Note: the PDK is modified. The flow below ran on IHP SG13G2 with a modified .lib file, in which the cells' delays, pin capacitances and power were randomly rescaled. The results are therefore not those of the original IHP SG13G2. The other PDK files (.lef, .gds, wire RC) are unchanged.

File: src/rtl/ox_pkg.sv
// Shared definitions for the keypad front end of the O/X MLP classifier.
// Contents:
//   KEY_* : key indices on the 12-bit scanner bus (bits 0-8 are keys 1-9)
//   GRID_N : number of pixels in the 3x3 drawing grid
//   deb_state_e : debounce FSM states
//   is_onehot / onehot_to_idx : scanner code helpers
package ox_pkg;

  localparam int KEY_N    = 12;
  localparam int KEY_STAR = 9;
  localparam int KEY_ZERO = 10;
  localparam int KEY_HASH = 11;
  localparam int GRID_N   = 9;

  typedef enum logic [1:0] {
    IDLE = 2'd0,
    CAND = 2'd1,
    HELD = 2'd2
  } deb_state_e;

  function automatic logic is_onehot(input logic [KEY_N-1:0] code);
    return (code != '0) && ((code & (code - KEY_N'(1))) == '0);
  endfunction

  // Only meaningful for a one-hot code; for anything else it returns the
  // highest set bit (or 0).
  function automatic logic [3:0] onehot_to_idx(input logic [KEY_N-1:0] code);
    logic [3:0] idx;
    idx = '0;
    for (int i = 0; i < KEY_N; i++) begin
      if (code[i]) idx = 4'(i);
    end
    return idx;
  endfunction

endpackage

File: src/rtl/keypad_debounce.sv
// Synchronises the scanner's code/valid pair, turns each valid rise into a
// single hit, rejects malformed codes and debounces presses.
// Ports:
//   clk, rst        : system clock, synchronous active-high reset
//   key_onehot[11:0]: scanner code (asynchronous to this logic's view)
//   key_valid       : scanner valid level, one pulse per scan while held
//   press           : combinational, high in the cycle the FSM enters HELD;
//                     the parent registers its action on the same edge
//   press_idx[3:0]  : index of the key being accepted (valid with press)
//   state           : current debounce state, for observation
module keypad_debounce
  import ox_pkg::*;
#(
  parameter int DEBOUNCE_HITS = 3,
  parameter int RELEASE_CYC   = 20000
) (
  input  logic             clk,
  input  logic             rst,
  input  logic [KEY_N-1:0] key_onehot,
  input  logic             key_valid,
  output logic             press,
  output logic [3:0]       press_idx,
  output deb_state_e       state
);

  localparam int SIL_W = $clog2(RELEASE_CYC + 1);
  localparam int HIT_W = (DEBOUNCE_HITS < 2) ? 1 : $clog2(DEBOUNCE_HITS + 1);
  localparam logic [SIL_W-1:0] SIL_MAX  = SIL_W'(RELEASE_CYC);
  localparam logic [HIT_W-1:0] HITS_MAX = HIT_W'(DEBOUNCE_HITS);

  logic             sync1_valid, sync2_valid, dly_valid;
  logic [KEY_N-1:0] sync1_code, sync2_code;

  deb_state_e       state_q, state_d;
  logic [KEY_N-1:0] code_q, code_d;
  logic [HIT_W-1:0] hits_q, hits_d, hits_inc;
  logic [SIL_W-1:0] sil_q, sil_d;

  logic hit, hit_ok;

  // The scanner holds its code across the valid pulse, so sampling the
  // synchronised bus in the rise cycle gives a settled code.
  assign hit      = sync2_valid & ~dly_valid;
  assign hit_ok   = hit & is_onehot(sync2_code);
  assign hits_inc = hits_q + HIT_W'(1);

  always_ff @(posedge clk) begin
    if (rst) begin
      sync1_valid <= 1'b0;
      sync2_valid <= 1'b0;
      dly_valid   <= 1'b0;
      sync1_code  <= '0;
      sync2_code  <= '0;
      state_q     <= IDLE;
      code_q      <= '0;
      hits_q      <= '0;
      sil_q       <= '0;
    end else begin
      sync1_valid <= key_valid;
      sync2_valid <= sync1_valid;
      dly_valid   <= sync2_valid;
      sync1_code  <= key_onehot;
      sync2_code  <= sync1_code;
      state_q     <= state_d;
      code_q      <= code_d;
      hits_q      <= hits_d;
      sil_q       <= sil_d;
    end
  end

  always_comb begin
    state_d = state_q;
    code_d  = code_q;
    hits_d  = hits_q;
    press   = 1'b0;
    // Silence counter saturates so a long idle period cannot wrap it.
    sil_d   = (sil_q == SIL_MAX) ? sil_q : sil_q + SIL_W'(1);
    if (hit_ok) sil_d = '0;

    unique case (state_q)
      IDLE: begin
        if (hit_ok) begin
          code_d = sync2_code;
          hits_d = HIT_W'(1);
          if (DEBOUNCE_HITS <= 1) begin
            state_d = HELD;
            press   = 1'b1;
          end else begin
            state_d = CAND;
          end
        end
      end
      CAND: begin
        if (hit_ok) begin
          if (sync2_code == code_q) begin
            hits_d = hits_inc;
            if (hits_inc == HITS_MAX) begin
              state_d = HELD;
              press   = 1'b1;
            end
          end else begin
            // A different key restarts the count on the new code.
            code_d = sync2_code;
            hits_d = HIT_W'(1);
          end
        end else if (sil_q == SIL_MAX) begin
          state_d = IDLE;
        end
      end
      HELD: begin
        // Any valid hit keeps the key held (sil_d cleared above); no repeats.
        if (!hit_ok && sil_q == SIL_MAX) state_d = IDLE;
      end
      default: state_d = IDLE;
    endcase
  end

  assign press_idx = onehot_to_idx(code_d);
  assign state     = state_q;

endmodule

File: src/rtl/keypad_grid_capture.sv
// Turns debounced keypad presses into a 3x3 binary drawing grid and submits
// snapshots of it to the MLP input stage.
// Ports:
//   clk, rst         : system clock, synchronous active-high reset
//   key_onehot[11:0] : scanner code (bits 0-8 keys 1-9, 9 '*', 10 '0', 11 '#')
//   key_valid        : scanner valid level
//   grid[8:0]        : live pixel grid, bit n is key n+1, row-major
//   key_event        : one-cycle pulse per accepted press
//   key_code[3:0]    : index of the last accepted key
//   frame_valid      : submitted frame pending
//   frame_data[8:0]  : grid snapshot, stable while frame_valid is high
//   frame_ready      : downstream accepts the frame
//   debug_state      : debounce FSM state, for observation
// Frame handshake: a transfer completes on any edge where frame_valid and
// frame_ready are both high; frame_valid then drops and frame_data may change
// only while frame_valid is low. frame_ready with no frame pending is ignored.
module keypad_grid_capture
  import ox_pkg::*;
#(
  parameter int DEBOUNCE_HITS = 3,
  parameter int RELEASE_CYC   = 20000
) (
  input  logic              clk,
  input  logic              rst,
  input  logic [KEY_N-1:0]  key_onehot,
  input  logic              key_valid,
  output logic [GRID_N-1:0] grid,
  output logic              key_event,
  output logic [3:0]        key_code,
  output logic              frame_valid,
  output logic [GRID_N-1:0] frame_data,
  input  logic              frame_ready,
  output deb_state_e        debug_state
);

  logic              press;
  logic [3:0]        press_idx;
  logic [GRID_N-1:0] toggle_mask;

  keypad_debounce #(
    .DEBOUNCE_HITS(DEBOUNCE_HITS),
    .RELEASE_CYC  (RELEASE_CYC)
  ) u_debounce (
    .clk       (clk),
    .rst       (rst),
    .key_onehot(key_onehot),
    .key_valid (key_valid),
    .press     (press),
    .press_idx (press_idx),
    .state     (debug_state)
  );

  // Zero for '*', '0' and '#', so XORing it leaves the grid alone.
  always_comb begin
    toggle_mask = '0;
    if (press_idx < 4'(GRID_N)) toggle_mask[press_idx] = 1'b1;
  end

  always_ff @(posedge clk) begin
    if (rst) begin
      grid        <= '0;
      key_event   <= 1'b0;
      key_code    <= '0;
      frame_valid <= 1'b0;
      frame_data  <= '0;
    end else begin
      key_event <= press;
      if (press) begin
        key_code <= press_idx;
        if (press_idx == 4'(KEY_STAR)) grid <= '0;
        else                           grid <= grid ^ toggle_mask;
      end
      // A completing handshake wins over a '#' in the same cycle.
      if (frame_valid && frame_ready) begin
        frame_valid <= 1'b0;
      end else if (press && press_idx == 4'(KEY_HASH) && !frame_valid) begin
        frame_valid <= 1'b1;
        frame_data  <= grid;
      end
    end
  end

endmodule

File: config.mk
export PLATFORM = ihp-sg13g2
export DESIGN_NAME = keypad_grid_capture
export DESIGN_NICKNAME = d
export VERILOG_FILES = /design/src/rtl/ox_pkg.sv /design/src/rtl/keypad_debounce.sv /design/src/rtl/keypad_grid_capture.sv
export SDC_FILE = /design/constraint.sdc
export NUM_CORES = 1
export LEC_CHECK = 0
export BUFFER_PORTS_ARGS = -buffer_cell sg13g2_buf_4
export CORE_MARGIN = 22
export CORE_UTILIZATION = 35
export DETAILED_ROUTE_END_ITERATION = 10
export HOLD_SLACK_MARGIN = 0.12
export LIB_FILES = /design/modified/sg13g2_stdcell_typ_1p20V_25C.lib
export SYNTH_ARGS = -nofsm -noshare
export SYNTH_HDL_FRONTEND = slang
export SYNTH_SLANG_ARGS = --single-unit
File: constraint.sdc
create_clock -name clk -period 2.8 [get_ports clk]
set_input_delay 0.14 -clock clk [delete_from_list [all_inputs] [get_ports clk]]
set_output_delay 0.14 -clock clk [all_outputs]
set_load 0.01 [all_outputs]
File: ihp-sg13g2_excerpts/config.mk
# Excerpt of ihp-sg13g2/config.mk
# A value set with ?= is a default, which the design's own settings replace.
export DONT_USE_CELLS += \
sg13g2_lgcp_1 \
sg13g2_sighold \
sg13g2_slgcp_1 \
sg13g2_dfrbp_2
export IO_PLACER_V ?= Metal2
export IO_PLACER_H ?= Metal3
export CORE_MARGIN ?= 17.5
export PLACE_DENSITY ?= 0.65
export MIN_ROUTING_LAYER    ?= Metal2
export MAX_ROUTING_LAYER    ?= Metal5
File: ihp-sg13g2_excerpts/tech.lef
# Excerpt of ihp-sg13g2/lef/sg13g2_tech.lef
LAYER Metal2
  TYPE ROUTING ;
  DIRECTION VERTICAL ;
  PITCH 0.48 ;
  WIDTH 0.20 ;
END Metal2
LAYER Metal3
  TYPE ROUTING ;
  DIRECTION HORIZONTAL ;
  PITCH 0.42 ;
  WIDTH 0.20 ;
END Metal3
LAYER Metal4
  TYPE ROUTING ;
  DIRECTION VERTICAL ;
  PITCH 0.48 ;
  WIDTH 0.20 ;
END Metal4
LAYER Metal5
  TYPE ROUTING ;
  DIRECTION HORIZONTAL ;
  PITCH 0.42 ;
  WIDTH 0.20 ;
END Metal5
# Excerpt of ihp-sg13g2/lef/sg13g2_stdcell.lef
SITE CoreSite
  CLASS CORE ;
  SIZE 0.48 BY 3.78 ;
END CoreSite
File: ihp-sg13g2_excerpts/setRC.tcl
# Excerpt of ihp-sg13g2/setRC.tcl
# kohm/um and pF/um, for estimates until the routed wires are extracted.
set_layer_rc -layer Metal2 -resistance 2.53519E-03 -capacitance 1.69121E-04
set_layer_rc -layer Metal3 -resistance 1.54329E-03 -capacitance 1.82832E-04
set_layer_rc -layer Metal4 -resistance 6.31424E-04 -capacitance 1.66454E-04
set_layer_rc -layer Metal5 -resistance 6.84051E-04 -capacitance 8.57431E-05
set_wire_rc -signal -resistance 2.07259E-03 -capacitance 1.73072E-04
set_wire_rc -clock -resistance 2.48603E-03 -capacitance 1.44812E-04
File: ihp-sg13g2_excerpts/modified/cells.lib
/* modified .lib: these are not the original PDK's values */
/* An excerpt, not the whole library; the values are the modified ones that the flow read. Cells:
   for some kinds of gate, the type with the most instances after synthesis (run 1). It also covers
   part of the worst setup path after synthesis (run 1). Some of that path's arcs have their delay
   table, with only the index points near the path's slews and loads. Where several tables fit an
   arc's edges, the slowest sets its delay; tables that set no delay on this path are left out.
   Further tables are examples, with their first few index points only. Other cells, attributes and
   tables are omitted. */
/* /design/modified/sg13g2_stdcell_typ_1p20V_25C.lib (modified) */
library (sg13g2_stdcell_typ_1p20V_25C) {
  delay_model : table_lookup;
  capacitive_load_unit (1,pf);
  leakage_power_unit : "1pW";
  time_unit : "1ns";
  voltage_unit : "1V";
  input_threshold_pct_fall : 50;
  input_threshold_pct_rise : 50;
  nom_voltage : 1.2;
  output_threshold_pct_fall : 50;
  output_threshold_pct_rise : 50;
  slew_lower_threshold_pct_fall : 20;
  slew_lower_threshold_pct_rise : 20;
  slew_upper_threshold_pct_fall : 80;
  slew_upper_threshold_pct_rise : 80;
  power_lut_template (POWER_7x7ds1) {
    variable_1 : input_transition_time;
    variable_2 : total_output_net_capacitance;
  }
  lu_table_template (TIMING_DELAY_7x7ds1) {
    variable_1 : input_net_transition;
    variable_2 : total_output_net_capacitance;
  }
  power_lut_template (passive_POWER_7x1ds1) {
    variable_1 : input_transition_time;
  }
  cell (sg13g2_a21oi_1) {
    area : 9.072;
    cell_leakage_power : 54.949;
    pin (Y) {
      direction : "output";
      function : "!((A1*A2)+B1)";
      max_capacitance : 0.3;
      timing () {
        related_pin : "B1";
        timing_sense : negative_unate;
        timing_type : combinational;
        when : "(A1 * !A2)";
        cell_rise (TIMING_DELAY_7x7ds1) {
          index_1 ("0.0966, 0.174");
          index_2 ("0.001, 0.0234, 0.039");
          values ( \
            "0.1115, 0.332466, 0.474154", \
            "0.137378, 0.384888, 0.528054" \
          );
        }
      }
      internal_power () {
        related_pin : "B1";
        rise_power (POWER_7x7ds1) {
          index_1 ("0.0186, 0.0966");
          index_2 ("0.001, 0.0234, 0.039");
          values ( \
            "0.00167563, 0.00200996, 0.00197912", \
            "0.00163122, 0.00182401, 0.00185989" \
          );
        }
      }
    }
    pin (A1) {
      direction : "input";
      capacitance : 0.00247141;
      rise_capacitance : 0.00244845;
      fall_capacitance : 0.00249437;
    }
    pin (A2) {
      direction : "input";
      capacitance : 0.00250058;
      rise_capacitance : 0.00253857;
      fall_capacitance : 0.00246259;
    }
    pin (B1) {
      direction : "input";
      capacitance : 0.0023602;
      rise_capacitance : 0.00241802;
      fall_capacitance : 0.00230239;
    }
  }
  cell (sg13g2_and4_1) {
    area : 14.5152;
    cell_leakage_power : 83.5499;
    pin (X) {
      direction : "output";
      function : "(A*B*C*D)";
      max_capacitance : 0.3;
      timing () {
        related_pin : "A";
        timing_sense : positive_unate;
        timing_type : combinational;
        cell_rise (TIMING_DELAY_7x7ds1) {
          index_1 ("0.0186, 0.0966, 0.174");
          index_2 ("0.001, 0.0234, 0.039");
          values ( \
            "0.114921, 0.198617, 0.24464", \
            "0.145299, 0.229687, 0.275629", \
            "0.170109, 0.255424, 0.301672" \
          );
        }
      }
    }
    pin (A) {
      direction : "input";
      capacitance : 0.00191951;
      rise_capacitance : 0.00190868;
      fall_capacitance : 0.00193034;
    }
    pin (B) {
      direction : "input";
      capacitance : 0.00202159;
      rise_capacitance : 0.00204951;
      fall_capacitance : 0.00199366;
    }
    pin (C) {
      direction : "input";
      capacitance : 0.00201786;
      rise_capacitance : 0.00205333;
      fall_capacitance : 0.0019824;
    }
    pin (D) {
      direction : "input";
      capacitance : 0.00202431;
      rise_capacitance : 0.00206742;
      fall_capacitance : 0.0019812;
    }
  }
  cell (sg13g2_buf_1) {
    area : 7.2576;
    cell_leakage_power : 50.7458;
    pin (X) {
      direction : "output";
      function : "A";
      max_capacitance : 0.3;
    }
    pin (A) {
      direction : "input";
      capacitance : 0.00219549;
      rise_capacitance : 0.00222395;
      fall_capacitance : 0.00216703;
    }
  }
  cell (sg13g2_buf_4) {
    area : 14.5152;
    pin (X) {
      direction : "output";
      function : "A";
      max_capacitance : 1.2;
      timing () {
        related_pin : "A";
        timing_sense : positive_unate;
        timing_type : combinational;
        cell_fall (TIMING_DELAY_7x7ds1) {
          index_1 ("0.0186, 0.0966");
          index_2 ("0.001, 0.0936");
          values ( \
            "0.102409, 0.207699", \
            "0.163746, 0.27069" \
          );
        }
      }
    }
    pin (A) {
      direction : "input";
      capacitance : 0.00359109;
      rise_capacitance : 0.00374342;
      fall_capacitance : 0.00343876;
    }
  }
  cell (sg13g2_dfrbpq_1) {
    area : 48.9888;
    cell_leakage_power : 387.992;
    pin (Q) {
      direction : "output";
      function : "IQ";
      max_capacitance : 0.3;
      timing () {
        related_pin : "CLK";
        timing_sense : non_unate;
        timing_type : rising_edge;
        cell_fall (TIMING_DELAY_7x7ds1) {
          index_1 ("0.0186, 0.0966, 0.174");
          index_2 ("0.001, 0.0234");
          values ( \
            "0.206742, 0.280218", \
            "0.257138, 0.330783", \
            "0.291017, 0.364623" \
          );
        }
      }
    }
    pin (CLK) {
      direction : "input";
      capacitance : 0.00285277;
      rise_capacitance : 0.00305843;
      fall_capacitance : 0.00261283;
      internal_power () {
        rise_power (passive_POWER_7x1ds1) {
          index_1 ("0.0186, 0.0966");
          values ( \
            "0.00684902, 0.00660951" \
          );
        }
      }
    }
    pin (D) {
      direction : "input";
      capacitance : 0.00146221;
      rise_capacitance : 0.00145182;
      fall_capacitance : 0.00147261;
    }
    pin (RESET_B) {
      direction : "input";
      capacitance : 0.00523926;
      rise_capacitance : 0.00524949;
      fall_capacitance : 0.00523073;
    }
    ff (IQ,IQN) {
      clear : "RESET_B'";
      clocked_on : "CLK";
      next_state : "D";
    }
  }
  cell (sg13g2_inv_1) {
    area : 5.4432;
    cell_leakage_power : 30.8716;
    pin (Y) {
      direction : "output";
      function : "!(A)";
      max_capacitance : 0.3;
      timing () {
        related_pin : "A";
        timing_sense : negative_unate;
        timing_type : combinational;
        cell_rise (TIMING_DELAY_7x7ds1) {
          index_1 ("0.0186, 0.0966, 0.174");
          index_2 ("0.001, 0.0234");
          values ( \
            "0.0331092, 0.136684", \
            "0.0641318, 0.20508", \
            "0.0796295, 0.259258" \
          );
        }
      }
    }
    pin (A) {
      direction : "input";
      capacitance : 0.0026954;
      rise_capacitance : 0.00274405;
      fall_capacitance : 0.00264677;
    }
  }
  cell (sg13g2_mux2_1) {
    area : 18.144;
    cell_leakage_power : 115.779;
    pin (X) {
      direction : "output";
      function : "(!S*A0)+(S*A1)";
      max_capacitance : 0.3;
      timing () {
        related_pin : "S";
        timing_sense : negative_unate;
        timing_type : combinational;
        when : "(A0 * !A1)";
        cell_fall (TIMING_DELAY_7x7ds1) {
          index_1 ("0.0186, 0.0966, 0.174");
          index_2 ("0.001, 0.0234");
          values ( \
            "0.209297, 0.309073", \
            "0.259708, 0.359375", \
            "0.291832, 0.391321" \
          );
        }
      }
    }
    pin (A0) {
      direction : "input";
      capacitance : 0.00297519;
      rise_capacitance : 0.00302062;
      fall_capacitance : 0.00292975;
    }
    pin (A1) {
      direction : "input";
      capacitance : 0.00308653;
      rise_capacitance : 0.00313178;
      fall_capacitance : 0.00304128;
    }
    pin (S) {
      direction : "input";
      capacitance : 0.00540383;
      rise_capacitance : 0.00545335;
      fall_capacitance : 0.00535431;
    }
  }
  cell (sg13g2_nand2_1) {
    area : 7.2576;
    cell_leakage_power : 42.2477;
    pin (Y) {
      direction : "output";
      function : "!(A*B)";
      max_capacitance : 0.3;
    }
    pin (A) {
      direction : "input";
      capacitance : 0.00288593;
      rise_capacitance : 0.00292764;
      fall_capacitance : 0.00284422;
    }
    pin (B) {
      direction : "input";
      capacitance : 0.00297812;
      rise_capacitance : 0.00309603;
      fall_capacitance : 0.0028602;
    }
  }
  cell (sg13g2_nand4_1) {
    area : 10.8864;
    pin (Y) {
      direction : "output";
      function : "!(A*B*C*D)";
      max_capacitance : 0.3;
      timing () {
        related_pin : "A";
        timing_sense : negative_unate;
        timing_type : combinational;
        cell_fall (TIMING_DELAY_7x7ds1) {
          index_1 ("0.0186, 0.0966, 0.174");
          index_2 ("0.001, 0.0234");
          values ( \
            "0.0788562, 0.32597", \
            "0.114932, 0.371911", \
            "0.14035, 0.417788" \
          );
        }
      }
    }
    pin (A) {
      direction : "input";
      capacitance : 0.00287103;
      rise_capacitance : 0.00290247;
      fall_capacitance : 0.00283958;
    }
    pin (B) {
      direction : "input";
      capacitance : 0.00301034;
      rise_capacitance : 0.00310698;
      fall_capacitance : 0.00291369;
    }
    pin (C) {
      direction : "input";
      capacitance : 0.00302907;
      rise_capacitance : 0.00313842;
      fall_capacitance : 0.00291972;
    }
    pin (D) {
      direction : "input";
      capacitance : 0.00299934;
      rise_capacitance : 0.00312127;
      fall_capacitance : 0.00287742;
    }
  }
  cell (sg13g2_nor2_1) {
    area : 7.2576;
    cell_leakage_power : 32.3402;
    pin (Y) {
      direction : "output";
      function : "!(A+B)";
      max_capacitance : 0.3;
      timing () {
        related_pin : "A";
        timing_sense : negative_unate;
        timing_type : combinational;
        cell_rise (TIMING_DELAY_7x7ds1) {
          index_1 ("0.0186, 0.0966");
          index_2 ("0.001, 0.0234, 0.039");
          values ( \
            "0.0474011, 0.195396, 0.296846", \
            "0.07414, 0.230565, 0.332357" \
          );
        }
      }
      internal_power () {
        related_pin : "B";
        rise_power (POWER_7x7ds1) {
          index_1 ("0.0186, 0.0966, 0.174");
          index_2 ("0.001, 0.0234");
          values ( \
            "0.00171762, 0.00203889", \
            "0.00165348, 0.00184412", \
            "0.00177197, 0.00182711" \
          );
        }
      }
    }
    pin (A) {
      direction : "input";
      capacitance : 0.00264539;
      rise_capacitance : 0.0026206;
      fall_capacitance : 0.00267019;
    }
    pin (B) {
      direction : "input";
      capacitance : 0.00253958;
      rise_capacitance : 0.00260371;
      fall_capacitance : 0.00247545;
    }
  }
  cell (sg13g2_o21ai_1) {
    area : 9.072;
    cell_leakage_power : 92.4472;
    pin (Y) {
      direction : "output";
      function : "!((A1+A2)*B1)";
      max_capacitance : 0.3;
      timing () {
        related_pin : "A1";
        timing_sense : negative_unate;
        timing_type : combinational;
        cell_rise (TIMING_DELAY_7x7ds1) {
          index_1 ("0.0186, 0.0966");
          index_2 ("0.001, 0.0234");
          values ( \
            "0.0755309, 0.252699", \
            "0.107744, 0.289316" \
          );
        }
      }
    }
    pin (A1) {
      direction : "input";
      capacitance : 0.00286582;
      rise_capacitance : 0.00294455;
      fall_capacitance : 0.00278708;
    }
    pin (A2) {
      direction : "input";
      capacitance : 0.00283951;
      rise_capacitance : 0.00299841;
      fall_capacitance : 0.00268061;
    }
    pin (B1) {
      direction : "input";
      capacitance : 0.00272819;
      rise_capacitance : 0.00280468;
      fall_capacitance : 0.00265169;
    }
  }
  cell (sg13g2_or2_1) {
    area : 9.072;
    cell_leakage_power : 47.1069;
    pin (X) {
      direction : "output";
      function : "(A+B)";
      max_capacitance : 0.3;
    }
    pin (A) {
      direction : "input";
      capacitance : 0.001975;
      rise_capacitance : 0.00196744;
      fall_capacitance : 0.00198255;
    }
    pin (B) {
      direction : "input";
      capacitance : 0.0018377;
      rise_capacitance : 0.00187917;
      fall_capacitance : 0.00179622;
    }
  }
  cell (sg13g2_or3_1) {
    area : 12.7008;
    pin (X) {
      direction : "output";
      function : "(A+B+C)";
      max_capacitance : 0.3;
      timing () {
        related_pin : "B";
        timing_sense : positive_unate;
        timing_type : combinational;
        cell_fall (TIMING_DELAY_7x7ds1) {
          index_1 ("0.0186, 0.0966, 0.174");
          index_2 ("0.001, 0.0234");
          values ( \
            "0.158853, 0.251837", \
            "0.193777, 0.287093", \
            "0.21969, 0.314967" \
          );
        }
      }
    }
    pin (A) {
      direction : "input";
      capacitance : 0.00207538;
      rise_capacitance : 0.00208385;
      fall_capacitance : 0.00206693;
    }
    pin (B) {
      direction : "input";
      capacitance : 0.0020221;
      rise_capacitance : 0.0020515;
      fall_capacitance : 0.0019927;
    }
    pin (C) {
      direction : "input";
      capacitance : 0.00192246;
      rise_capacitance : 0.00199951;
      fall_capacitance : 0.00184542;
    }
  }
  cell (sg13g2_tiehi) {
    area : 7.2576;
    cell_leakage_power : 24.9684;
    pin (L_HI) {
      direction : "output";
      function : "1";
    }
  }
  cell (sg13g2_xor2_1) {
    area : 14.5152;
    cell_leakage_power : 81.3195;
    pin (X) {
      direction : "output";
      function : "(A^B)";
      max_capacitance : 0.3;
      timing () {
        related_pin : "A";
        timing_sense : non_unate;
        timing_type : combinational;
        cell_rise (TIMING_DELAY_7x7ds1) {
          index_1 ("0.0186, 0.0966, 0.174");
          index_2 ("0.001, 0.0234, 0.039");
          values ( \
            "0.103945, 0.337481, 0.497428", \
            "0.154591, 0.396068, 0.556536", \
            "0.185585, 0.445385, 0.607197" \
          );
        }
      }
    }
    pin (A) {
      direction : "input";
      capacitance : 0.0063198;
      rise_capacitance : 0.00639502;
      fall_capacitance : 0.00624457;
    }
    pin (B) {
      direction : "input";
      capacitance : 0.00564917;
      rise_capacitance : 0.00573845;
      fall_capacitance : 0.0055599;
    }
  }
}
The following results are with the modified .lib, not the original.
### The excerpt's cells in the synthesized netlist (run 1)

Cells by type:

| cell type | number | total area (um2) |
|---|---|---|
| dfrbpq_1 | 82 | 4017.1 |
| nor2_1 | 47 | 341.1 |
| nand2_1 | 41 | 297.6 |
| a21oi_1 | 35 | 317.5 |
| inv_1 | 25 | 136.1 |
| xor2_1 | 18 | 261.3 |
| buf_1 | 17 | 123.4 |
| mux2_1 | 15 | 272.2 |
| nand4_1 | 12 | 130.6 |
| o21ai_1 | 11 | 99.8 |
| or2_1 | 8 | 72.6 |
| and4_1 | 4 | 58.1 |
| buf_4 | 4 | 58.1 |
| or3_1 | 3 | 38.1 |
| tiehi | 1 | 7.3 |
| other types (15) | 130 | 1411.5 |
| total | 453 | 7642.2 |

### Slew, load and delay along the worst setup path after synthesis (run 1)

No wires, ideal clock.

| start of the path | value |
|---|---|
| path kind | reg2reg |
| clock arrival at the launching flip-flop | 0.0000 ns |

Arcs:

| cell type | pins | edge in and out | input transition (ns) | fanout | load capacitance (pF) | arc delay (ns) | output arrival (ns) |
|---|---|---|---|---|---|---|---|
| dfrbpq_1 | CLK to Q | rise to fall | 0.0000 | 1 | 0.0082 | 0.2182 | 0.2182 |
| buf_8 | A to X | fall to fall | 0.0470 | 8 | 0.0237 | 0.1387 | 0.3570 |
| or4_1 | A to X | fall to fall | 0.0416 | 1 | 0.0034 | 0.2524 | 0.6093 |
| buf_4 | A to X | fall to fall | 0.0539 | 5 | 0.0121 | 0.1430 | 0.7523 |
| or3_1 | B to X | fall to fall | 0.0421 | 1 | 0.0022 | 0.1745 | 0.9268 |
| a21o_1 | A1 to X | fall to fall | 0.0405 | 3 | 0.0072 | 0.1843 | 1.1111 |
| a221oi_1 | B1 to Y | fall to rise | 0.0632 | 3 | 0.0126 | 0.3360 | 1.4471 |
| buf_8 | A to X | rise to rise | 0.3552 | 10 | 0.0281 | 0.2783 | 1.7254 |
| nand4_1 | A to Y | rise to fall | 0.0696 | 2 | 0.0046 | 0.1433 | 1.8687 |
| a21oi_1 | B1 to Y | fall to rise | 0.1423 | 1 | 0.0054 | 0.1738 | 2.0425 |
| mux2_1 | S to X | rise to fall | 0.1419 | 1 | 0.0015 | 0.2806 | 2.3231 |

| at the end point | value |
|---|---|
| arrival | 2.3231 ns |
| required time | 2.6289 ns |
| path slack | 0.3058 ns |

The following results are with the modified .lib, not the original.
==> results of run 1 <==
-- area by class of cell --
cell class / instances / area share
Timing Repair Buffer: 94 / 0.123
Tie cell: 82 / 0.0600
Inverter: 25 / 0.0137
Sequential cell: 82 / 0.406
Clock inverter: 14 / 0.00768
Clock buffer: 17 / 0.0755
Multi-Input combinational cell: 306 / 0.315
-- how the worst max path moves through the flow --
| stage | cells past startpoint | start | slack, ns | endpoint |
|---|---|---|---|---|
| floorplan | 10 | u_debounce.sync2_code[7] | 0.31 | grid[0] |
| global placement | 9 | u_debounce.sync2_code[7] | -0.05 | frame_data[0] |
| detailed placement | 9 | u_debounce.sync2_code[7] | -0.002 | grid[8] |
| CTS | 9 | u_debounce.sync2_code[6] | 0.03 | u_debounce.code_q[7] |
| global route | 8 | u_debounce.sync2_code[7] | -0.07 | grid[8] |
| finish | 8 | u_debounce.sync2_code[8] | 0.1 | grid[8] |
-- worst max-delay path, delay by kind of cell (launching register included) --
family / cells / cell delay (ns)
AO/OA/AOI/OAI: 4 / 1.10
AND/OR/NAND/NOR: 3 / 0.79
buffers and inverters: 1 / 0.33
flip-flops: 1 / 0.28
-- registers in the layout, indices dropped and copies added (netlist names) --
name                    flops
u_debounce.sil_q           15
u_debounce.code_q          12
u_debounce.sync1_code      12
u_debounce.sync2_code      12
frame_data                  9
grid                        9
key_code                    4
u_debounce.hits_q           2
u_debounce.state            2
frame_valid                 1
key_event                   1
u_debounce.dly_valid        1
u_debounce.sync1_valid      1
u_debounce.sync2_valid      1
-- layout by cell type, fill, tap and decap left out, types with 6 or more instances in the layout --
cell type,count
xnor2_1,8
nand2b_1,6
nand2_1,41
xor2_1,18
nor2_1,46
nor3_1,7
mux2_1,15
or2_1,8
nand4_1,12
o21ai_1,11
nor4_1,6
nand3_1,12
nor2b_1,38
buf_1,24
inv_1,39
a221oi_1,8
dfrbpq_1,76
tiehi,82
a21oi_1,31
buf_4,42
buf_2,6
dfrbpq_2,6
dlygate4sd3_1,19
a21o_1,13
buf_16,16
-- synthesized netlist by cell type, drive strengths merged --
master / n / area (µm²)
a22oi: 2 / 21.7
xor2: 18 / 261
nor2: 47 / 341
buf: 39 / 403
xnor2: 8 / 116
nor3: 8 / 72.6
nand4: 12 / 131
nand2b: 6 / 54.4
or4: 2 / 29.0
o21ai: 11 / 99.8
a221oi: 8 / 116
dfrbpq: 82 / 4020
nor2b: 38 / 345
a21oi: 35 / 318
mux2: 15 / 272
and3: 3 / 38.1
or3: 3 / 38.1
nand2: 42 / 308
and4: 4 / 58.1
inv: 25 / 136
nor4: 7 / 76.2
and2: 4 / 36.3
nand3: 12 / 109
or2: 8 / 72.6
a21o: 13 / 165
tiehi: 1 / 7.26
-- kinds of logic after synthesis --
logic type	share of synthesized area
and+or+nand+nor	0.224
xor gates and xnor gates	0.0494
DFF	0.526
muxes	0.0356
AOI/OAI and AO/OA	0.0942
other	0.000950
buffers and inverters	0.0705
-- metal layers --
layer,track usage,up-vias,share of wire
Metal5,0,-,0.00023
Metal4,0,2,0.026
Metal3,0.0806,74,0.43
Metal2,0.129,1463,0.55
Metal1,-,1803,-
-- where the power goes --
part | internal [mW] | switching, mW
logic | 0.0435 | 0.0649
clock network | 0.506 | 0.400
registers | 0.992 | 0.0139
total | 1.54 | 0.479
-- timing repair --
| action | in CTS | in global routing |
|---|---|---|
| endpoints found under the hold margin | 21 | 0 |
| gates resized for setup | 1 | 20 |
| setup buffers | 2 | 6 |
| pin swaps | 2 | 12 |
| hold buffers | 19 | 0 |
| setup endpoints to repair | 13 | 26 |
==> flow_summary.toml, run 1 <==
[route]
routedWlPerCell_um = 21.1
dr_wl_metal4_um = 345
drc = 0
wl_metal3_um = 5580
dr.pass1.iters = 4
drt_iter0_drc = 157
wirelength_um = 13100
viasPerCell = 5.39
ant_nets = 0
metal2_length_um = 7180
num_vias = 3342

[floorplanning]
die_area_um2 = 36800
die_h_um = 192
start_util = 0.361
ios = 42
core-area_um2 = 21200
die_w_um = 192
placementRows = 38
nWellTaps = 0

[synth]
synth_seq_cells = 82
synth_warnings = 1
syn_inst = 453
syn_area_per_cell_um2 = 16.9
ys_types = 30
ys_seq_area_frac = 0.526
netlist_area_um2 = 7640

[grt]
grt-ovfl-total = 0
grt_pass1_vias = 3540
grt_pass1_wl_um = 21700
grt_antenna_before_repair = 0
grt_use_total = 0.0511
grt_max_degree = 17

[clocking]
clkTransAtPathRegs_ns = 0.06
cts-root-buf = "buf_8"
cts_tree = "built"
clock_sinks = 82
htreeDepth = 4
clock_path_buffers = 2
clk_latency_ns = 0.51
cts_buffers = 17

[hold_path]
holdPathEnd = "u_debounce.sync2_code[5]"
timing.hold.worst.class = "reg2reg"
holdPathStages = 1
worstHoldStart = "u_debounce.sync1_code[5]"

[power_and_ir_drop]
p_leak_nw = 346
power.density_nw_per_um2 = 203
vdd_drop_max_mv = 2.66
power_mw = 2.02

[sta]
drv_fanout = 1
fin_ws_ns = 0.0964
relSlewSlack = 0.837
fin_crit_sh = 0.966
final_hold_viol_count = 0
max_freq_ghz = 0.370
finClkSkew_ns = 0.00468
fin_setup_tns_ns = 0
maxSlewViolCount = 0
finalCriticalPeriod_ns = 2.70
holdWs_ns = 0.342
worstMarginPinSlew_ns = 0.408
rsz0062_at_grt = "true"
finalSetupViolCount = 0

[critical_path]
cp.arrival_ns = 3.01
critPathMaxFanout = 6
crit_path_end_kind = "flip-flop"
reg2regPathDepth = 8
cp_slowest_stage_delay_ns = 0.41
reg2reg_to = "grid[8]"
rrSetupSlack_ns = 0.1
critPathSlowestCell = "a221oi_1"
crit_required_ns = 3.11
worstSetupPathType = "reg2reg"
path_cells = "or4_1 > or3_1 > a21o_1 > a221oi_1 > buf_2 > nand4_1 > a21o_1 > a221oi_1"
startpoint_type = "flip-flop"
r2r_start = "u_debounce.sync2_code[8]"

[layout]
post-route-util = 0.469
area_growth_pct = 29.9
nFillCells = 1225
final_design_area_no_fill_um2 = 9930
drive_above_1_share = 0.132
antennaDiodeCount = 0
multi_input_area_um2 = 3120
seq_area_um2 = 4030
fin_cells = 620
fin_nets = 624

[place]
dp.cells = 562
pre_cts_slack_ns = -0.00222
port_buffers = 41
placed_area_um2 = 8650
place_congestion = 0.490
hpwl_um = 9840

[run]
maxCapViolCount = 0

[run_status]
run_status = "complete, but fails checks"
violations = "fanout limit"
Note: power is estimated with default switching activity, not from simulation.
==> run 2, diff against run 1 <==
--- a/config.mk
+++ b/config.mk
@@ -5,12 +5,16 @@
 export SDC_FILE = /design/constraint.sdc
 export NUM_CORES = 1
 export LEC_CHECK = 0
+export ABC_AREA = 1
 export BUFFER_PORTS_ARGS = -buffer_cell sg13g2_buf_4
+export CELL_PAD_IN_SITES_DETAIL_PLACEMENT = 2
+export CELL_PAD_IN_SITES_GLOBAL_PLACEMENT = 2
 export CORE_MARGIN = 22
 export CORE_UTILIZATION = 35
 export DETAILED_ROUTE_END_ITERATION = 10
 export HOLD_SLACK_MARGIN = 0.12
 export LIB_FILES = /design/modified/sg13g2_stdcell_typ_1p20V_25C.lib
+export PLACE_DENSITY_LB_ADDON = 0.1
 export SYNTH_ARGS = -nofsm -noshare
 export SYNTH_HDL_FRONTEND = slang
 export SYNTH_SLANG_ARGS = --single-unit
The following results are with the modified .lib, not the original.
==> run 2 against run 1 <==
The run ends with fanout limit, setup timing unresolved. Register-to-register slack got worse by 0.70 ns. Cell count rose by 14%. Flip-flop and latch count did not move. Synthesized cell count fell by 3.8%. First-iteration DRC count fell by 22%. Sequential power barely moved. Hold slack improved by 0.0045 ns. Global-route usage rose by 1.8 points. Critical path type unchanged. Largest power group unchanged. Highest routed layer is now Metal4.
==> flow_summary.toml, run 2 <==
[power_and_ir_drop]
pwr-share-comb = 0.080
p_int_mw = 1.56
p_seq_frac = 0.480
clockPowerShare = 0.440
power.density_nw_per_um2 = 199
p_leak_nw = 290
p_sw_uw = 531
p_sw_frac = 0.254
vdd_drop_max_mv = 7.35

[clocking]
cts_tree = "built"
clk_latency_ns = 0.53
clkTransAtPathRegs_ns = 0.06
cts-root-buf = "buf_8"
cts_buffers = 17
htreeDepth = 4
clock_sinks = 82
clock_path_buffers = 2

[hold_path]
timing.hold.worst.class = "reg2reg"

[grt]
grt_pass1_vias = 3968
grt_pass1_wl_um = 26600
grt-ovfl-total = 0
grt_max_degree = 17
grt_antenna_before_repair = 0
grt_use_total = 0.0694

[sta]
finalCriticalPeriod_ns = 3.40
fin_ws_ns = -0.602
finalSetupViolCount = 27
holdWs_ns = 0.346
finClkSkew_ns = 0.0136
relSlewSlack = 0.860
drv_fanout = 1
fin_crit_sh = 1.21
maxSlewViolCount = 0
rsz0062_at_grt = "true"
worstMarginPinSlew_ns = 0.351
max_freq_ghz = 0.294
final_hold_viol_count = 0

[floorplanning]
die_area_um2 = 34500
die_w_um = 186
nWellTaps = 0
ios = 42
core-area_um2 = 19800
placementRows = 37
die_h_um = 186
start_util = 0.355

[run_status]
violations = "fanout limit, setup timing"
run_status = "complete, but fails checks"

[place]
place_congestion = 0.506
hpwl_um = 12200
placed_area_um2 = 8700
port_buffers = 41

[synth]
netlist_area_um2 = 7030
syn_area_per_cell_um2 = 16.1
yosysTopAreaCell = "dfrbpq_1"
yosys-top-cells-area = "dfrbpq_1 57%, nor2_1 7.6%, nor2b_1 5.8%"
syn_inst = 436
synth_warnings = 1
synth_top_area_share = 0.571
synth.most_common_cell = "dfrbpq_1"
ys.flop_type = "dfrbpq_1"
ys_seq_area_frac = 0.571
ys_types = 29
synth_seq_cells = 82
ys_top_cells_by_count = "82 x dfrbpq_1, 74 x nor2_1, 52 x inv_1"

[layout]
largest_register_ffs = 15
nFillCells = 1245
regMostFlops = "u_debounce.sil_q"
fin_nets = 708
mostFrequentLayoutCells = "86 x buf_1, 82 x tiehi, 80 x dfrbpq_1, 61 x nor2_1, 53 x inv_1"
antennaDiodeCount = 0
drive_above_1_share = 0.233
final_design_area_no_fill_um2 = 10500
area_growth_pct = 49.4
final_common_cell = "buf_1"

[route]
wirelength_um = 18000
dr.pass1.iters = 4
drc = 0
viasPerCell = 5.09
ant_nets = 0
num_vias = 3584
routedWlPerCell_um = 25.6
drt_iter0_drc = 122

[critical_path]
worstSetupPathType = "reg2reg"
critPathMaxFanout = 8
crit_required_ns = 3.16
startpoint_type = "flip-flop"
crit_path_end_kind = "flip-flop"
cp.arrival_ns = 3.76

[run]
maxCapViolCount = 0
==> run 2: kinds of logic (layout without fill, tap and decap cells) <==
| kind of cell | Yosys count | after routing | synth area share |
|---|---|---|---|
| flops | 82 | 82 | 0.571 |
| simple gates | 228 | 228 | 0.279 |
| xor+xnor | 14 | 14 | 0.0289 |
| buf+inv | 65 | 252 | 0.0591 |
| compound gates | 46 | 46 | 0.0609 |
| other cells | 1 | 82 | 0.00103 |
==> run 2: area by class of cell <==
cell class	count	area, µm²	area share
clock buffers	17	749	0.0713
flip-flops and latches	82	4020	0.383
clock inverters	14	76.2	0.00725
multi-input cells	288	2870	0.273
inverters	55	350	0.0333
tie cells	82	595	0.0566
repair buffers	166	1850	0.176
==> run 2: through the flow <==
stage / worst slack, ns / TNS [ns] / power (mW) / cells / util
after global routing: -0.919 / -19.17 / 2.18 / 704 / 0.531
after global placement: -0.270 / -1.94 / 1.14 / 624 / 0.439
after floorplan: 0.0643 / 0 / 1.09 / 517 / -
after CTS: -0.256 / -4.32 / 2.08 / 687 / 0.511
after detailed placement: -0.454 / -5.71 / 1.14 / 624 / 0.439
final: -0.602 / -11.09 / 2.09 / 704 / 0.531
==> run 2: power groups by stage <==
stage	logic [mW]	registers, mW	clock network, mW
finish	0.167	1.00	0.918
global route	0.189	1.00	0.990
CTS	0.146	1.00	0.937
detailed placement	0.123	1.02	0
global placement	0.119	1.02	0
floorplan	0.0741	1.02	0
==> run 2: worst paths after layout <==
| kind | start | to | slack, ns | cells past startpoint |
|---|---|---|---|---|
| max | u_debounce.sync2_code[0] | grid[3] | -0.60 | 20 |
| min reg2reg | u_debounce.sync1_valid | u_debounce.sync2_valid | 0.35 | 1 |
| min | u_debounce.sync1_valid | u_debounce.sync2_valid | 0.35 | 1 |
| max reg2reg | u_debounce.sync2_code[0] | grid[3] | -0.60 | 20 |
==> run 2: what timing repair did <==
action                                  4_1_cts  5_1_grt
pin swaps                                    15       31
setup buffers                                14       19
endpoints found under the setup margin       24       32
resized for setup                            46       50
hold endpoints to repair                     21        0
hold buffers                                 18        0
==> run 2: critical path: stages, from the launching register on <==
cell	delay [ns]
dfrbpq_2	0.26
nor2_2	0.11
nand3_1	0.22
nor3_2	0.19
nand3_1	0.28
nand2_1	0.12
nand3_1	0.22
nor3_2	0.19
buf_8	0.23
buf_1	0.16
a21oi_2	0.15
buf_1	0.18
nor2b_1	0.10
nor2b_2	0.10
nor2b_2	0.06
nor2b_2	0.10
nor2b_2	0.09
buf_1	0.16
nor3_2	0.14
nor2_2	0.06
nor3_2	0.09
==> run 2: routing by layer <==
layer	track usage	wire length, µm	vias up
Metal2	0.191	10700	1638
Metal3	0.0972	7020	37
Metal1	-	-	1909
Metal4	0.000798	235	0
Metal5	0	0	-
==> run 3, diff against run 2 <==
--- a/config.mk
+++ b/config.mk
@@ -15,6 +15,7 @@
 export HOLD_SLACK_MARGIN = 0.12
 export LIB_FILES = /design/modified/sg13g2_stdcell_typ_1p20V_25C.lib
 export PLACE_DENSITY_LB_ADDON = 0.1
+export SKIP_LAST_GASP = 1
 export SYNTH_ARGS = -nofsm -noshare
 export SYNTH_HDL_FRONTEND = slang
 export SYNTH_SLANG_ARGS = --single-unit
The following results are with the modified .lib, not the original.
==> run 3 against run 2 <==
The flow still finishes with violations (fanout limit, setup timing). Largest cell class unchanged. Clock power is 0.4% higher. Register-to-register slack better by 0.09 ns. Via count is 0.45% higher. Design area hardly changed. Fmax is 2.8% higher. Total power is 0.17% higher.
==> flow_summary.toml, run 3 (same netlist as run 2, synthesis figures left out) <==
[floorplanning]
start_util = 0.355
core-area_um2 = 19800
die_area_um2 = 34500
die_h_um = 186
nWellTaps = 0
placementRows = 37
die_w_um = 186
ios = 42

[sta]
holdWs_ns = 0.346
rsz0062_at_grt = "true"
finalCriticalPeriod_ns = 3.31
maxSlewViolCount = 0
finClkSkew_ns = 0.0129
worstMarginPinSlew_ns = 0.388
max_freq_ghz = 0.302
fin_ws_ns = -0.509
fin_crit_sh = 1.18
final_hold_viol_count = 0
drv_fanout = 1
relSlewSlack = 0.845
finalSetupViolCount = 24

[critical_path]
crit_required_ns = 3.17
crit_path_end_kind = "flip-flop"
reg2reg_to = "grid[2]"
r2r_start = "u_debounce.sync2_code[0]"
critPathMaxFanout = 8
rrSetupSlack_ns = -0.51
cp.arrival_ns = 3.68
startpoint = "u_debounce.sync2_code[0]"
critPathCapture = "grid[2]"
reg2regPathDepth = 20
worstSetupPathType = "reg2reg"
startpoint_type = "flip-flop"

[power_and_ir_drop]
vdd_drop_max_mv = 7.14
p_sw_frac = 0.256
clockPowerShare = 0.441
p_int_mw = 1.56
p_seq_frac = 0.479
p_sw_uw = 534
p_leak_nw = 290
pwr-share-comb = 0.080
power.density_nw_per_um2 = 199

[layout]
fin_nets = 708
largest_register_ffs = 15
mostFrequentLayoutCells = "86 x buf_1, 82 x tiehi, 80 x dfrbpq_1, 61 x nor2_1, 55 x inv_1"
final_design_area_no_fill_um2 = 10500
antennaDiodeCount = 0
drive_above_1_share = 0.230
area_growth_pct = 49.3
regMostFlops = "u_debounce.sil_q"
post-route-util = 0.530
nFillCells = 1242
final_common_cell = "buf_1"

[grt]
grt_pass1_vias = 3968
grt-ovfl-total = 0
grt_max_degree = 17
grt_use_total = 0.0694
grt_antenna_before_repair = 0
grt_pass1_wl_um = 26600

[clocking]
htreeDepth = 4
cts-root-buf = "buf_8"
clock_sinks = 82
clk_latency_ns = 0.53
cts_buffers = 17
cts_tree = "built"
clkTransAtPathRegs_ns = 0.06
clock_path_buffers = 2

[place]
placed_area_um2 = 8700
pre_cts_slack_ns = -0.454
place_congestion = 0.506
port_buffers = 41
hpwl_um = 12200

[run_status]
violations = "fanout limit, setup timing"
run_status = "complete, but fails checks"

[route]
drc = 0
routedWlPerCell_um = 25.9
viasPerCell = 5.11
wirelength_um = 18200
num_vias = 3600
drt_iter0_drc = 142
dr.pass1.iters = 4
ant_nets = 0

[run]
maxCapViolCount = 0

[hold_path]
timing.hold.worst.class = "reg2reg"
==> run 3: cell types whose count changed in the layout (fill, tap and decap cells not counted) <==
cell   before  now
inv_1      53   55
inv_2      12   10
==> run 3: per-stage QoR <==
stage	cells	TNS (ns)	power (mW)
floorplan	517	0	1.09
global placement	624	-1.94	1.14
detailed placement	624	-5.71	1.14
CTS	687	-4.32	2.08
global route	704	-17.08	2.18
finish	704	-9.45	2.09
==> run 3: worst min path at each step <==
stage / depth (start not counted) / to / slack [ns] / start
3_3_place_gp: 1 / u_debounce.sync2_code[9] / 0.33 / u_debounce.sync1_code[9]
4_1_cts: 1 / u_debounce.sync2_code[8] / 0.34 / u_debounce.sync1_code[8]
6_report: 1 / u_debounce.sync2_valid / 0.35 / u_debounce.sync1_valid
5_1_grt: 1 / u_debounce.sync2_code[8] / 0.34 / u_debounce.sync1_code[8]
2_1_floorplan: 1 / u_debounce.sync1_code[0] / 0.25 / key_onehot[0]
3_5_place_dp: 1 / u_debounce.sync2_valid / 0.33 / u_debounce.sync1_valid
==> run 3: timing repair <==
action,in CTS,in global routing
resized for setup,46,48
setup buffers,14,19
hold endpoints to repair,21,0
setup endpoints to repair,24,32
pin swaps,15,31
hold buffers,18,0
==> run 3: worst max-delay path: stages, from the launching register on <==
cell,delay (ns)
dfrbpq_2,0.26
nor2_2,0.11
nand3_1,0.23
buf_2,0.23
nand2_2,0.06
nand3_1,0.15
nor3_2,0.14
nand3_1,0.17
nor3_2,0.16
buf_8,0.22
inv_8,0.07
buf_1,0.15
o21ai_1,0.21
inv_1,0.14
nor2b_2,0.14
nor2b_2,0.08
nor2b_2,0.07
nor2b_2,0.13
nand2b_1,0.21
nor3_2,0.13
nor3_1,0.07
==> run 3: metal layers <==
layer | vias to the layer above | wire, µm | global-route usage
Metal1 | 1911 | - | -
Metal2 | 1656 | 11000 | 0.191
Metal3 | 33 | 7010 | 0.0972
Metal4 | 0 | 219 | 0.000798
Metal5 | - | 0 | 0
==> run 3: layout make-up <==
type | count | area [µm²] | share of cell area
Clock buffer | 17 | 749 | 0.0713
Clock inverter | 14 | 76.2 | 0.00726
Inverter | 55 | 347 | 0.0330
Multi-Input combinational cell | 288 | 2870 | 0.273
Sequential cell | 82 | 4020 | 0.383
Tie cell | 82 | 595 | 0.0567
Timing Repair Buffer | 166 | 1850 | 0.176
==> run 3: power by group through the flow <==
stage / combinational [mW] / clock (mW) / sequential (mW)
after CTS: 0.146 / 0.937 / 1.00
after global routing: 0.189 / 0.992 / 1.00
final: 0.167 / 0.922 / 1.00
after global placement: 0.119 / 0 / 1.02
after floorplan: 0.0741 / 0 / 1.02
after detailed placement: 0.123 / 0 / 1.02
